[config.mk]
export PLATFORM = ihp-sg13g2
export DESIGN_NAME = dl_rr_arb_wr
export DESIGN_NICKNAME = d
export VERILOG_FILES = /design/src/rtl/dl_arb_pkg.sv /design/src/rtl/dl_rr_pick.sv /design/src/rtl/dl_rr_arb_wr.sv
export SDC_FILE = /design/constraint.sdc
export NUM_CORES = 1
export LEC_CHECK = 0
export BUFFER_PORTS_ARGS = -buffer_cell sg13g2_buf_2
export CAP_MARGIN = 20
export CORE_MARGIN = 20
export CORE_UTILIZATION = 43
export CTS_CLUSTER_SIZE = 7
export DETAILED_ROUTE_END_ITERATION = 10
export PLACE_DENSITY = 0.81
export SLEW_MARGIN = 20
export SYNTH_ARGS = -nofsm -noshare
export SYNTH_HDL_FRONTEND = slang
export SYNTH_HIERARCHICAL = 1
export SYNTH_SLANG_ARGS = --single-unit
[constraint.sdc]
create_clock -name clk -period 1.1 [get_ports clk]
set_input_delay 0.055 -clock clk [delete_from_list [all_inputs] [get_ports clk]]
set_output_delay 0.055 -clock clk [all_outputs]
set_load 0.05 [all_outputs]
[src/rtl/dl_arb_pkg.sv]
// Shared types and helpers for the round-robin write arbiter.
package dl_arb_pkg;

    typedef enum logic {
        ARB_EMPTY = 1'b0,
        ARB_FULL  = 1'b1
    } arb_state_e;

    // Index width for n requesters, never less than one bit.
    function automatic int unsigned idx_w(input int unsigned n);
        return (n <= 1) ? 1 : $clog2(n);
    endfunction

endpackage

[src/rtl/dl_rr_pick.sv]
// Rotating-priority search: picks the first asserted request at or after ptr,
// wrapping around to index 0.
module dl_rr_pick
    import dl_arb_pkg::*;
#(
    parameter int unsigned NUM_REQ = 4,
    parameter int unsigned IDX_W   = idx_w(NUM_REQ)
) (
    input  logic [NUM_REQ-1:0] req,
    input  logic [IDX_W-1:0]   ptr,
    output logic [NUM_REQ-1:0] onehot,
    output logic [IDX_W-1:0]   idx,
    output logic               any
);

    int unsigned ptr_u;
    logic        found;

    assign ptr_u = 32'(ptr);

    // First pass covers ptr..NUM_REQ-1; second pass only reaches 0..ptr-1
    // because anything above ptr would already have been taken.
    always_comb begin
        onehot = '0;
        idx    = '0;
        found  = 1'b0;
        for (int unsigned i = 0; i < NUM_REQ; i++) begin
            if (!found && req[i] && (i >= ptr_u)) begin
                found     = 1'b1;
                onehot[i] = 1'b1;
                idx       = IDX_W'(i);
            end
        end
        for (int unsigned i = 0; i < NUM_REQ; i++) begin
            if (!found && req[i]) begin
                found     = 1'b1;
                onehot[i] = 1'b1;
                idx       = IDX_W'(i);
            end
        end
    end

    assign any = found;

endmodule

[src/rtl/dl_rr_arb_wr.sv]
// Round-robin write arbiter feeding a single registered output word.
// Optional per-requester priority lock enabled by DL_RR_ARB_LOCK_EN.
module dl_rr_arb_wr
    import dl_arb_pkg::*;
#(
    parameter int unsigned NUM_REQ  = 4,
    parameter int unsigned NUM_BITS = 32
) (
    input  logic                         clk,
    input  logic                         rst_n,
    input  logic [NUM_REQ-1:0]           req,
    input  logic [NUM_REQ*NUM_BITS-1:0]  data,
    output logic [NUM_REQ-1:0]           gnt,
    output logic                         out_valid,
    output logic [NUM_BITS-1:0]          out_data,
    output logic [idx_w(NUM_REQ)-1:0]    out_src,
    input  logic                         out_ready
`ifdef DL_RR_ARB_LOCK_EN
    ,
    input  logic [NUM_REQ-1:0]           lock
`endif
);

    localparam int unsigned IDX_W = idx_w(NUM_REQ);

    arb_state_e          state_q, state_d;
    logic [IDX_W-1:0]    ptr_q, ptr_d;
    logic [NUM_BITS-1:0] out_data_q, out_data_d;
    logic [IDX_W-1:0]    out_src_q, out_src_d;

    logic [NUM_REQ-1:0]  pick_oh;
    logic [IDX_W-1:0]    pick_idx;
    logic                pick_any;
    logic                load;
    logic                xfer;
    logic [NUM_BITS-1:0] win_data;
    logic [IDX_W-1:0]    ptr_adv;

    dl_rr_pick #(
        .NUM_REQ (NUM_REQ),
        .IDX_W   (IDX_W)
    ) u_pick (
        .req    (req),
        .ptr    (ptr_q),
        .onehot (pick_oh),
        .idx    (pick_idx),
        .any    (pick_any)
    );

    assign load = (state_q == ARB_EMPTY) || out_ready;
    assign gnt  = (rst_n && load) ? pick_oh : '0;
    assign xfer = rst_n && load && pick_any;

    always_comb begin
        win_data = '0;
        for (int unsigned i = 0; i < NUM_REQ; i++) begin
            if (pick_oh[i]) begin
                win_data = data[i*NUM_BITS +: NUM_BITS];
            end
        end
    end

    // State register
    always_ff @(posedge clk) begin
        if (!rst_n) begin
            state_q <= ARB_EMPTY;
        end else begin
            state_q <= state_d;
        end
    end

    // Next-state logic
    always_comb begin
        state_d = state_q;
        case (state_q)
            ARB_EMPTY: if (xfer) state_d = ARB_FULL;
            ARB_FULL:  if (out_ready && !xfer) state_d = ARB_EMPTY;
            default:   state_d = ARB_EMPTY;
        endcase
    end

    // Output logic
    always_comb begin
        out_valid = (state_q == ARB_FULL);
    end

    assign ptr_adv = (pick_idx == IDX_W'(NUM_REQ - 1)) ? '0 : pick_idx + IDX_W'(1);

    always_comb begin
        ptr_d      = ptr_q;
        out_data_d = out_data_q;
        out_src_d  = out_src_q;
        if (xfer) begin
            out_data_d = win_data;
            out_src_d  = pick_idx;
`ifdef DL_RR_ARB_LOCK_EN
            ptr_d      = (|(lock & pick_oh)) ? pick_idx : ptr_adv;
`else
            ptr_d      = ptr_adv;
`endif
        end
    end

    always_ff @(posedge clk) begin
        if (!rst_n) begin
            ptr_q      <= '0;
            out_data_q <= '0;
            out_src_q  <= '0;
        end else begin
            ptr_q      <= ptr_d;
            out_data_q <= out_data_d;
            out_src_q  <= out_src_d;
        end
    end

    assign out_data = out_data_q;
    assign out_src  = out_src_q;

endmodule

== Yosys cells after proc, flatten, opt, wreduce, memory -nomap -nowiden ==
Index checks and enable logic that the tools add are counted.

* Register bits after elaboration: 37
* Bits in latches: 0
* RAM bits: 0
* ROM bits: 0
* Output and inout bits: 39
* Logic and storage cells: 65
* Memories kept: 0

* Add/subtract/negate cells: 1
* Multipliers: 0
* Divide/modulo/power cells: 0
* $lt $le $gt $ge: 4
* Equal/unequal tests: 1
* Shift operators: 0
* Multiplexer cells: 31
* Bitwise operators: 1
* Reduce and logical (&&, ||, !) cells: 23

{| class="wikitable"
|+ Operators with widths
! operator !! count
|-
| 32-bit two-way mux || 4
|-
| 1-bit two-way mux || 18
|-
| 1-bit logical AND || 14
|-
| 2-bit two-way mux || 7
|-
| 1-bit logical NOT || 8
|-
| 1-bit by 2-bit >= comparator with 1-bit output, first input constant || 2
|-
| 2-bit >= comparator, first input constant || 2
|-
| 4-bit two-way mux || 1
|-
| 2-bit by 1-bit adder with 2-bit output, second input constant || 1
|-
| 2-bit equality test, second input constant || 1
|-
| 1-bit case mux with 2 select lines || 1
|-
| 1-bit logical OR || 1
|-
| 1-bit NOT || 1
|}

== Longest topological paths before layout ==
Gate-level depths: netlist of run 1.

* Depth in word-level cells: 32
* Mapped depth: 10
* Depth with buffers taken out: 7

== Cells and area by module ==
Netlist of run 1, hierarchy kept.

{| class="wikitable"
|+ Modules (own cells, without submodules)
! module !! instances !! cells an instance !! area an instance (µm²) !! seq. area each (µm²)
|-
| dl_rr_arb_wr || 1 || 354 || 4,863.2 || 1,812.6
|-
| dl_rr_pick || 1 || 37 || 348.4 || 0.0
|}

== Worst setup path before layout of run 1 ==
OpenSTA, ideal clock, no wires.

* Kind: register to register
* Start point: register ptr_q[1]
* End point: register out_data_q[0] (netlist: out_data[0])
* Arrival: 1.084 ns
* Slack: -0.108 ns
* Cell stages (with the launch flop): 10
* Buffers on the path: 3
* Period minus slack after synthesis: 1.208 ns
* Cells stage by stage: dfrbpq_1 > buf_16 > nand2_2 > nand2_2 > a221oi_1 > buf_8 > buf_2 > o21ai_1 > a22oi_1 > a21oi_2

{| class="wikitable"
|+ RTL lines
! item !! RTL line !! source
|-
| from (decl) || dl_rr_arb_wr.sv:27 || <nowiki>logic [IDX_W-1:0] ptr_q, ptr_d;</nowiki>
|-
| from (signal assigned) || dl_rr_arb_wr.sv:110 || <nowiki>ptr_q <= ptr_d;</nowiki>
|-
| 1-bit by 2-bit >= comparator with 1-bit output || dl_rr_pick.sv:28 || <nowiki>if (!found && req[i] && (i >= ptr_u)) begin</nowiki>
|-
| 1-bit logical AND || dl_rr_pick.sv:28 ||
|-
| 1-bit two-way mux || dl_rr_pick.sv:28 ||
|-
| 1-bit logical NOT || dl_rr_pick.sv:28 ||
|-
| 1-bit logical AND (2 in series) || dl_rr_pick.sv:28 ||
|-
| 1-bit two-way mux || dl_rr_pick.sv:28 ||
|-
| 1-bit logical NOT || dl_rr_pick.sv:28 ||
|-
| 1-bit logical AND (2 in series) || dl_rr_pick.sv:28 ||
|-
| [... 5 more ...] || -- ||
|-
| 1-bit logical NOT || dl_rr_pick.sv:35 || <nowiki>if (!found && req[i]) begin</nowiki>
|-
| 1-bit logical AND || dl_rr_pick.sv:35 ||
|-
| 1-bit two-way mux || dl_rr_pick.sv:35 ||
|-
| 1-bit logical NOT || dl_rr_pick.sv:35 ||
|-
| 1-bit logical AND || dl_rr_pick.sv:35 ||
|-
| 1-bit two-way mux * || dl_rr_pick.sv:35 ||
|-
| via pick_oh[1] || dl_rr_arb_wr.sv:31 || <nowiki>logic [NUM_REQ-1:0] pick_oh;</nowiki>
|-
| 32-bit two-way mux * (3 in series) || dl_rr_arb_wr.sv:57 || <nowiki>if (pick_oh[i]) begin</nowiki>
|-
| to (signal assigned) || dl_rr_arb_wr.sv:111 || <nowiki>out_data_q <= out_data_d;</nowiki>
|-
| to (decl) || dl_rr_arb_wr.sv:28 || <nowiki>logic [NUM_BITS-1:0] out_data_q, out_data_d;</nowiki>
|}

Mark *: on every way through the listed nets, which the timed path passes. The rest lies on a longest branch.
A chain may end at the register's enable or synchronous reset.

== Final worst setup path of run 1 ==
* Start point: register ptr_q[1]
* End point: register out_data_q[7] (netlist: out_data[7])

{| class="wikitable"
|+ RTL lines
! item !! RTL line
|-
| 1-bit by 2-bit >= comparator with 1-bit output || dl_rr_pick.sv:28
|-
| 1-bit logical AND || dl_rr_pick.sv:28
|-
| 1-bit two-way mux || dl_rr_pick.sv:28
|-
| 1-bit logical NOT || dl_rr_pick.sv:28
|-
| 1-bit logical AND (2 in series) || dl_rr_pick.sv:28
|-
| 1-bit two-way mux || dl_rr_pick.sv:28
|-
| 1-bit logical NOT || dl_rr_pick.sv:28
|-
| 1-bit logical AND (2 in series) || dl_rr_pick.sv:28
|-
| [... 8 more ...] || --
|-
| 1-bit logical NOT || dl_rr_pick.sv:35
|-
| 1-bit logical AND || dl_rr_pick.sv:35
|-
| 1-bit two-way mux || dl_rr_pick.sv:35
|-
| 1-bit logical NOT || dl_rr_pick.sv:35
|-
| 1-bit logical AND || dl_rr_pick.sv:35
|-
| 1-bit two-way mux * || dl_rr_pick.sv:35
|-
| via pick_oh[2] || dl_rr_arb_wr.sv:31
|-
| 32-bit two-way mux * (2 in series) || dl_rr_arb_wr.sv:57
|}

Marked as above.

==> impl_metrics.ini, run 1 <==
[status]
status = complete, but fails checks
violations = negative setup slack

[floorplan]
ios = 174
dieWidth_microns = 150.1
chipHeight_microns = 150.1
core.rowCount = 28
taps = 0
dieArea_sq_mm = 0.02253
coreArea_sq_mm = 0.01163
floorplan.initialDensity_pct = 44.81

[critical_path]
critPathBufInv = 4
r2r-end = out_data[7]
crit_path_top_delay_cell = dfrbpq_2
cp_slowest_stage_delay_ns = 0.21
reg2reg_depth = 10
critPathKind = flip-flop to flip-flop
path_cells = buf_2 > o21ai_1 > a21oi_2 > buf_8 > buf_8 > buf_4 > a21oi_1 > o21ai_1 > a22oi_1 > a21oi_2
crit_family = compound AO/OA/AOI/OAI gates
cp_max_fo = 8
worst-path-stages = 10
rr_startpoint = ptr_q[1]
r2r_slack_ns = -0.17
cp.arrival_ns = 1.38
critPathLaunchType = flip-flop
cp-end-kind = flip-flop
required_ns = 1.20

[timing]
finalSetupViolCount = 36
fmax_ghz = 0.7855
hold_viol = 0
drv_slew = 0
worst_pin_slew_ns = 0.1743
slew_headroom_pct = 93.05
drv_fanout = 0
fin_ws_ns = -0.1730
rsz0062_at_grt = yes
fin_tns_setup_ns = -4.460
layout_min_cycle_time_ns = 1.273
timing.final.crit_share_pct = 115.7
skew_ns = 0.005137

[synthesis]
synthTopCellsByCount = 94 x a21oi_1, 74 x o21ai_1, 41 x nand2_1
synth.most_common_cell = a21oi_1
yosysSeqAreaShare_pct = 34.78
synthTopCellsByArea = dfrbpq_1 35%, a21oi_1 16%, o21ai_1 13%, a22oi_1 6.7%, nand2_1 5.7%
synth_cells = 391
synth_ff_type = dfrbpq_1
ys_seq_elements = 37
synth_top_area_share_pct = 34.78
avgSynthCellArea_sq_um = 13.33
ys_types = 23
yosys.area.top_type = dfrbpq_1
syn_area_sq_mm = 0.005213
ys_warn_count = 4

[clock_network]
clock-sinks = 37
clockBufferDepth = 2
clk_latency_ns = 0.22
clk_pin_slew_ns = 0.04
numCtsBuffers = 9
cts_tree = done
ctsRootBufferMaster = buf_4
cts.htree.levels = 3

[layout]
nets = 813
area_growth_pct = 57.15
antennaDiodeCount = 0
layout-drive-gt1-share_pct = 43.15
post-route-util_pct = 70.41
fillers = 585

[global_routing]
grt_overflow = 0
antenna_found_initial = 0
grt_pass1_vias = 3719
grt_max_degree = 9
grt_pass1_wl_microns = 25650
grt_use_total_pct = 10.34

[route]
dr.pass1.iters = 4
drtIter0Drc = 272
drc_errors = 0
dr_total_vias = 3802
ant_nets = 0
drt-metal2-wl_microns = 9882
post_drt_via_cell_ratio = 5.599
wl_microns = 17430
wl_metal4_microns = 769
route.metal3.wl_microns = 6756
wire_per_inst_microns = 25.67

[placed_design]
numPortBuffers = 173
hpwl_microns = 14200
gp_congestion = 0.5793

[worst_hold_path]
holdCritPathClass = input port to flip-flop
min_from = data[122]
hold-path-cell-count = 3
holdPathEnd = out_data[26]

[power_and_ir_drop]
p_per_area_mw_per_mm2 = 562.9
total_power_uw = 4611
max-vdd-ir-drop_mv = 8.282
p_leak_uw = 0.2827

[job]
max_cap_violations = 0
## routing by layer
layer / vias up / global-route usage (%) / share of wire (%)
Metal1: 1930 / - / -
Metal3: 127 / 14.29 / 39
Metal5: - / 0 / 0.12
Metal2: 1743 / 28.57 / 57
Metal4: 2 / 0.2701 / 4.4
## logic make-up (layout without fill, tap and decap cells)
group | count (synthesis) | after routing | share of synthesized area [%]
compound gates | 211 | 211 | 38.97
buf+inv | 76 | 328 | 15.81
simple gates | 65 | 65 | 10.03
flops | 37 | 37 | 34.78
other cells | 1 | 37 | 0.1393
xor+xnor | 1 | 1 | 0.2785
## power by group
part           internal (uW)  switching [uW]
combinational            857            1050
sequential              2010            64.7
clock                    308             319
## state kept, by name, indices dropped and copies added, names as in the netlist
| signal | flops |
|---|---|
| out_data | 32 |
| out_src | 2 |
| ptr_q | 2 |
| out_valid | 1 |
## layout make-up
class	count	area [sq um]	area share, %
clock buffers	9	130.6	1.595
clock inverters	3	16.33	0.1993
inverters	37	201.4	2.458
multi-input cells	277	2740	33.44
flip-flops and latches	37	1816	22.17
tie cells	37	268.5	3.278
repair buffers	279	3019	36.85
## cell usage in the layout (no fill, tap or decap), drive strengths merged
master,synthesis,final
a22oi,32,32
a221oi,1,1
inv,37,40
nor2,4,4
and2,8,8
nand2,44,44
a21oi,104,104
nand2b,4,4
dlygate4sd3,0,1
nor3,2,2
buf,39,287
xor2,1,1
tiehi,1,37
o21ai,74,74
nor2b,2,2
and3,1,1
dfrbpq,37,37
## per-stage QoR
stage | area (sq um) | instances | hold WS, ns | setup slack, ns
floorplan | 5659 | 427 | 0.2044 | -0.03525
global placement | 7464 | 645 | 0.2318 | -0.07037
detailed placement | 7479 | 647 | 0.2422 | -0.2662
CTS | 8089 | 678 | 0.003316 | -0.1615
global route | 8192 | 679 | 0.04450 | -0.2615
finish | 8192 | 679 | 0.06150 | -0.1730
## how the worst max path moves through the flow
| stage | start | to |
|---|---|---|
| global placement | ptr_q[0] | out_data[17] |
| floorplan | ptr_q[1] | out_data[3] |
| global route | ptr_q[1] | out_data[27] |
| finish | ptr_q[1] | out_data[7] |
| CTS | ptr_q[1] | out_data[27] |
| detailed placement | ptr_q[0] | out_data[7] |
## repair_timing
item / 4_1_cts / 5_1_grt
endpoints found under the hold margin: 0 / 1
gates resized for setup: 48 / 16
setup buffers: 19 / 3
hold buffers: 0 / 1
pin swaps: 28 / 21
setup endpoints to repair: 36 / 39
## worst reg2reg max path: stages, from the launching register on
cell,delay [ns]
dfrbpq_2,0.21
buf_2,0.10
o21ai_1,0.14
a21oi_2,0.11
buf_8,0.10
buf_8,0.07
buf_4,0.09
a21oi_1,0.07
o21ai_1,0.06
a22oi_1,0.12
a21oi_2,0.08
No activity file was read; power rests on OpenSTA's default activity.
==> run 2: changes to the inputs <==
- TNS_END_PERCENT: unset -> 50
==> run 2 against run 1 <==
Net effect:
- the flow still finishes with violations (negative setup slack)
- clock skew is 0.0026 ns higher
- first-iteration DRC count stayed put
- die area stayed put
- count of clock-buffer cells in the layout is 4 higher
- via count is 1.4% lower
- hold slack worse by 0.0087 ns
- clock power is 8.3% higher
- final area is 1.7% lower
- sequential share of layout area is 0.36 points higher
- critical endpoint is now gnt[3]
==> impl_metrics.ini, run 2 (same netlist as run 1, synthesis figures left out) <==
[layout]
post-route-util_pct = 69.23
nets = 803
design_area_sq_mm = 0.008054
layout-drive-gt1-share_pct = 40.42
largest_register_ffs = 32
antennaDiodeCount = 0
area_growth_pct = 54.51
mostFrequentLayoutCell = buf_2
layout_common_cells = 191 x buf_2, 77 x a21oi_1, 74 x o21ai_1, 44 x buf_1, 41 x nand2_1

[power_and_ir_drop]
p_leak_uw = 0.2916
pwr-share-seq_pct = 44.9
swShare_pct = 30.72
clockPowerShare_pct = 14.7
internal_power_uw = 3197
comb_power_share_pct = 40.4
total_power_uw = 4614
switching_power_uw = 1417
max-vdd-ir-drop_mv = 18.46
p_per_area_mw_per_mm2 = 572.9

[global_routing]
antenna_found_initial = 0
grt_pass1_vias = 3607
grt_max_degree = 9
grt_overflow = 0
grt_pass1_wl_microns = 24340
grt_use_total_pct = 9.752

[timing]
fin_tns_setup_ns = -3.820
worst_pin_slew_ns = 0.2047
timing.final.crit_share_pct = 117.1
slew_headroom_pct = 91.84
hold_viol = 0
skew_ns = 0.007708
fin_ws_ns = -0.1879
drv_fanout = 0
fmax_ghz = 0.7765
finalSetupViolCount = 36
rsz0062_at_grt = yes
layout_min_cycle_time_ns = 1.288
drv_slew = 0

[route]
ant_nets = 0
dr_total_vias = 3748
drtIter0Drc = 272
wl_microns = 16940
drc_errors = 0
dr.pass1.iters = 4
post_drt_via_cell_ratio = 5.569
wire_per_inst_microns = 25.17

[critical_path]
critPathLaunchType = flip-flop
cp.arrival_ns = 1.23
path_cells = buf_1 > nand2b_1 > a21oi_1 > nor2_2 > buf_2 > buf_8 > and2_1 > buf_8
crit_path_top_delay_cell = dfrbpq_2
cp-end-kind = primary output
required_ns = 1.04
critPathKind = flip-flop to primary output
cp_max_fo = 8
crit_path_frequent_cell = buf_8
cp_slowest_stage_delay_ns = 0.22
r2r_slack_ns = -0.19

[status]
status = complete, but fails checks
violations = negative setup slack

[clock_network]
ctsRootBufferMaster = buf_4
clk_latency_ns = 0.22
clock-sinks = 37
numCtsBuffers = 9
cts_tree = done
clk_pin_slew_ns = 0.04
cts.htree.levels = 3
clockBufferDepth = 2

[floorplan]
dieArea_sq_mm = 0.02253
dieWidth_microns = 150.1
taps = 0
chipHeight_microns = 150.1
core.rowCount = 28
coreArea_sq_mm = 0.01163
floorplan.initialDensity_pct = 44.81
ios = 174

[placed_design]
placed_cell_area_sq_mm = 0.007348
hpwl_microns = 13800
numPortBuffers = 173
gp_congestion = 0.5834

[job]
max_cap_violations = 0

[worst_hold_path]
holdCritPathClass = input port to flip-flop
run 2: changes by cell type in the layout (fill, tap and decap cells not counted), sizes merged:
cell,delta
buf,-5
dlygate4sd3,-1
run 2: critical path, delay by kind of cell (launching register included):
| kind | cells | cell delay, ns |
|---|---|---|
| AOI/OAI and AO/OA | 1 | 0.08 |
| buffers and inverters | 4 | 0.40 |
| and+or+nand+nor | 3 | 0.31 |
| DFF | 1 | 0.22 |
run 2: per-layer routing:
metal / vias up / wire length, microns / track usage (%)
Metal1: 1910 / - / -
Metal2: 1660 / 9324 / 26.37
Metal3: 176 / 6725 / 14.12
Metal4: 2 / 877 / 0
Metal5: - / 16 / 0
run 2: timing repair:
| action | 4_1_cts | 5_1_grt |
|---|---|---|
| gates resized for setup | 29 | 16 |
| endpoints found under the setup margin | 37 | 37 |
| pin swaps | 12 | 12 |
| hold buffers | 0 | 0 |
| setup buffers | 16 | 0 |
run 2: cell type report:
| class | count | area (sq um) |
|---|---|---|
| fillers | 591 | 3580 |
| repair buffers | 269 | 2921 |
| multi-input cells | 277 | 2673 |
| flip-flops and latches | 37 | 1814 |
| tie cells | 37 | 268.5 |
| inverters | 37 | 201.4 |
| clock buffers | 13 | 159.7 |
| clock inverters | 3 | 16.33 |
run 2: metrics by stage:
stage               worst slack (ns)  instances  hold slack (ns)
detailed placement           -0.1826        641           0.2833
finish                       -0.1879        673          0.05282
global route                 -0.2609        673          0.05248
floorplan                   -0.03525        427           0.2044
global placement            -0.08963        641           0.2825
CTS                          -0.1359        673          0.04439
run 2: final timing paths:
kind,startpoint,endpoint,depth (start not counted)
min reg2reg,out_src[0],out_src[0],2
max,ptr_q[1],gnt[3],8
min,rst_n,out_data[13],3
max reg2reg,ptr_q[1],out_data[29],11
run 2: power groups by stage:
stage / Sequential (uW) / Clock, uW / Combinational (uW)
finish: 2070 / 679 / 1860
CTS: 2070 / 695 / 1780
floorplan: 2320 / 0 / 873
global placement: 2090 / 0 / 1550
global route: 2080 / 748 / 2010
detailed placement: 2100 / 0 / 1600
==> run 3: changes to the inputs <==
- CELL_PAD_IN_SITES_DETAIL_PLACEMENT: unset -> 1
- CELL_PAD_IN_SITES_GLOBAL_PLACEMENT: unset -> 1
- CORE_UTILIZATION: 43 -> 31
- GPL_TIMING_DRIVEN: unset -> 0
- PLACE_DENSITY: 0.81 -> 0.82
==> run 3 against run 2 <==
Net effect:
- clock skew fell by 0.0040 ns
- non-clock buffer count rose by 6
- critical path depth rose by 7
- cell count rose by 0.89%
- setup slack got worse by 0.24 ns
- critical endpoint is now ptr_q[1]
- the run still ends with negative setup slack unresolved
- register-to-register slack got worse by 0.24 ns
- global-route usage fell by 0.23 points
- clock power rose by 4.0%
- sequential power barely moved
- largest power group is now combinational cells
- maximum frequency fell by 16%
- hold slack improved by 0.0040 ns
- sequential share of layout area fell by 1.2 points
==> impl_metrics.ini, run 3 (same netlist as run 1, synthesis figures left out) <==
[placed_design]
hpwl_microns = 16800
numPortBuffers = 173
gp_congestion = 0.5842
place_inst = 636

[timing]
skew_ns = 0.003694
slew_headroom_pct = 89.45
hold_viol = 0
drv_fanout = 0
layout_min_cycle_time_ns = 1.530
fin_tns_setup_ns = -14.08
worst_pin_slew_ns = 0.2644
fmax_ghz = 0.6534
fin_ws_ns = -0.4304
drv_slew = 0
timing.final.crit_share_pct = 139.1
finalSetupViolCount = 39
rsz0062_at_grt = yes

[critical_path]
reg2reg_depth = 15
path_cells = buf_16 > buf_16 > nand2_2 > buf_1 > buf_1 > buf_1 > buf_1 > buf_1 > buf_1 > buf_1 > a21oi_1 > nor3_2 > xor2_1 > nand2_1 > o21ai_1
critPathLaunchType = flip-flop
cp-end-kind = flip-flop
critPathKind = flip-flop to flip-flop
cp_max_fo = 7
critPathBufInv = 9
cp.arrival_ns = 1.63
crit_path_top_delay_cell = dfrbpq_2
crit_path_frequent_cell = buf_1
required_ns = 1.20
r2r_slack_ns = -0.43
cp_slowest_stage_delay_ns = 0.21
rr_startpoint = ptr_q[1]
r2r-end = ptr_q[1]
crit_family = buffers and inverters

[clock_network]
clockBufferDepth = 2
cts-hold-fix-buffers = 0
clk_pin_slew_ns = 0.05
clock-sinks = 37
cts_tree = done
numCtsBuffers = 9
ctsRootBufferMaster = buf_4
cts.htree.levels = 3
clk_latency_ns = 0.23

[route]
post_drt_via_cell_ratio = 5.577
wire_per_inst_microns = 30.49
ant_nets = 0
dr.pass1.iters = 4
dr_total_vias = 3787
drtIter0Drc = 190
drc_errors = 0
wl_microns = 20700

[power_and_ir_drop]
p_per_area_mw_per_mm2 = 578.5
max-vdd-ir-drop_mv = 6.135
switching_power_uw = 1554
comb_power_share_pct = 43.5
pwr-share-seq_pct = 42.1
clockPowerShare_pct = 14.4
swShare_pct = 31.60
p_leak_uw = 0.4755
internal_power_uw = 3363

[worst_hold_path]
holdPathEnd = out_data[25]
holdCritPathClass = input port to flip-flop
hold-path-cell-count = 3
min_from = data[121]

[status]
violations = negative setup slack
status = complete, but fails checks

[layout]
area_growth_pct = 63.04
regArea_sq_mm = 0.001816
multi_input_area_sq_mm = 0.002678
largest_register_ffs = 32
fin_cells = 679
layout_common_cells = 182 x buf_2, 76 x a21oi_1, 74 x o21ai_1, 44 x buf_1, 41 x nand2_1
mostFrequentLayoutCell = buf_2
nets = 809
layout-drive-gt1-share_pct = 41.24
antennaDiodeCount = 0
fillers = 1215

[global_routing]
grt_use_total_pct = 9.518
grt_pass1_wl_microns = 29930
grt_max_degree = 9
grt_overflow = 0
antenna_found_initial = 0
grt_pass1_vias = 4004

[floorplan]
coreArea_sq_mm = 0.01611
chipHeight_microns = 169.7
dieWidth_microns = 169.7
taps = 0
dieArea_sq_mm = 0.02879
floorplan.initialDensity_pct = 32.36
ios = 174
core.rowCount = 33

[job]
max_cap_violations = 0
-- run 3: worst reg2reg max path: cells and delay by family, from the launching register on --
kind / cells / stage delay (ns)
flip-flops: 1 / 0.21
AND/OR/NAND/NOR: 3 / 0.26
XOR/XNOR: 1 / 0.15
AO/OA/AOI/OAI: 2 / 0.13
buffers and inverters: 9 / 0.65
-- run 3: how the worst max path moves through the flow --
stage              from            to  slack (ns)  cells past startpoint
3_5_place_dp   ptr_q[1]  out_data[30]       -0.99                     13
3_3_place_gp   ptr_q[1]   out_data[4]       -0.17                      9
2_1_floorplan  ptr_q[1]   out_data[3]       -0.04                      9
4_1_cts        ptr_q[1]        gnt[3]       -0.43                     10
5_1_grt        ptr_q[1]      ptr_q[1]       -0.53                     15
6_report       ptr_q[1]      ptr_q[1]       -0.43                     15
-- run 3: through the flow --
step                hold WS [ns]  worst slack, ns  util (%)  total power, uW  instance area, sq um
floorplan                 0.2044         -0.03525         -             3196                  5632
global placement          0.2823          -0.1695     44.71             3703                  7201
detailed placement        0.2905          -0.9883     46.33             3831                  7463
CTS                      0.04264          -0.4277     51.66             4845                  8321
global route             0.03176          -0.5320     52.77             5159                  8499
finish                   0.05681          -0.4304     52.77             4917                  8499
-- run 3: routing by layer --
layer	wire length (microns)	global-route usage (%)	vias to the layer above
Metal4	731	0.09597	0
Metal2	11530	24.82	1773
Metal3	8441	14.42	79
Metal1	-	-	1935
Metal5	0	0	-
-- run 3: area by class of cell --
| type | instances | share of cell area [%] |
|---|---|---|
| multi-input cells | 277 | 31.51 |
| repair buffers | 237 | 30.29 |
| flip-flops and latches | 37 | 21.37 |
| plain buffers | 38 | 9.223 |
| tie cells | 37 | 3.160 |
| inverters | 37 | 2.370 |
| clock buffers | 13 | 1.879 |
| clock inverters | 3 | 0.1921 |
-- run 3: power by group through the flow --
stage          sequential, uW  clock, uW  combinational [uW]
6_report                 2070        706                2140
2_1_floorplan            2320          0                 873
4_1_cts                  2070        729                2050
5_1_grt                  2080        786                2290
3_5_place_dp             2090          0                1740
3_3_place_gp             2090          0                1620
-- run 3: repair_timing --
| item | 4_1_cts | 5_1_grt |
|---|---|---|
| pin swaps | 23 | 23 |
| setup buffers | 19 | 9 |
| setup endpoints to repair | 37 | 39 |
| resized for setup | 83 | 10 |
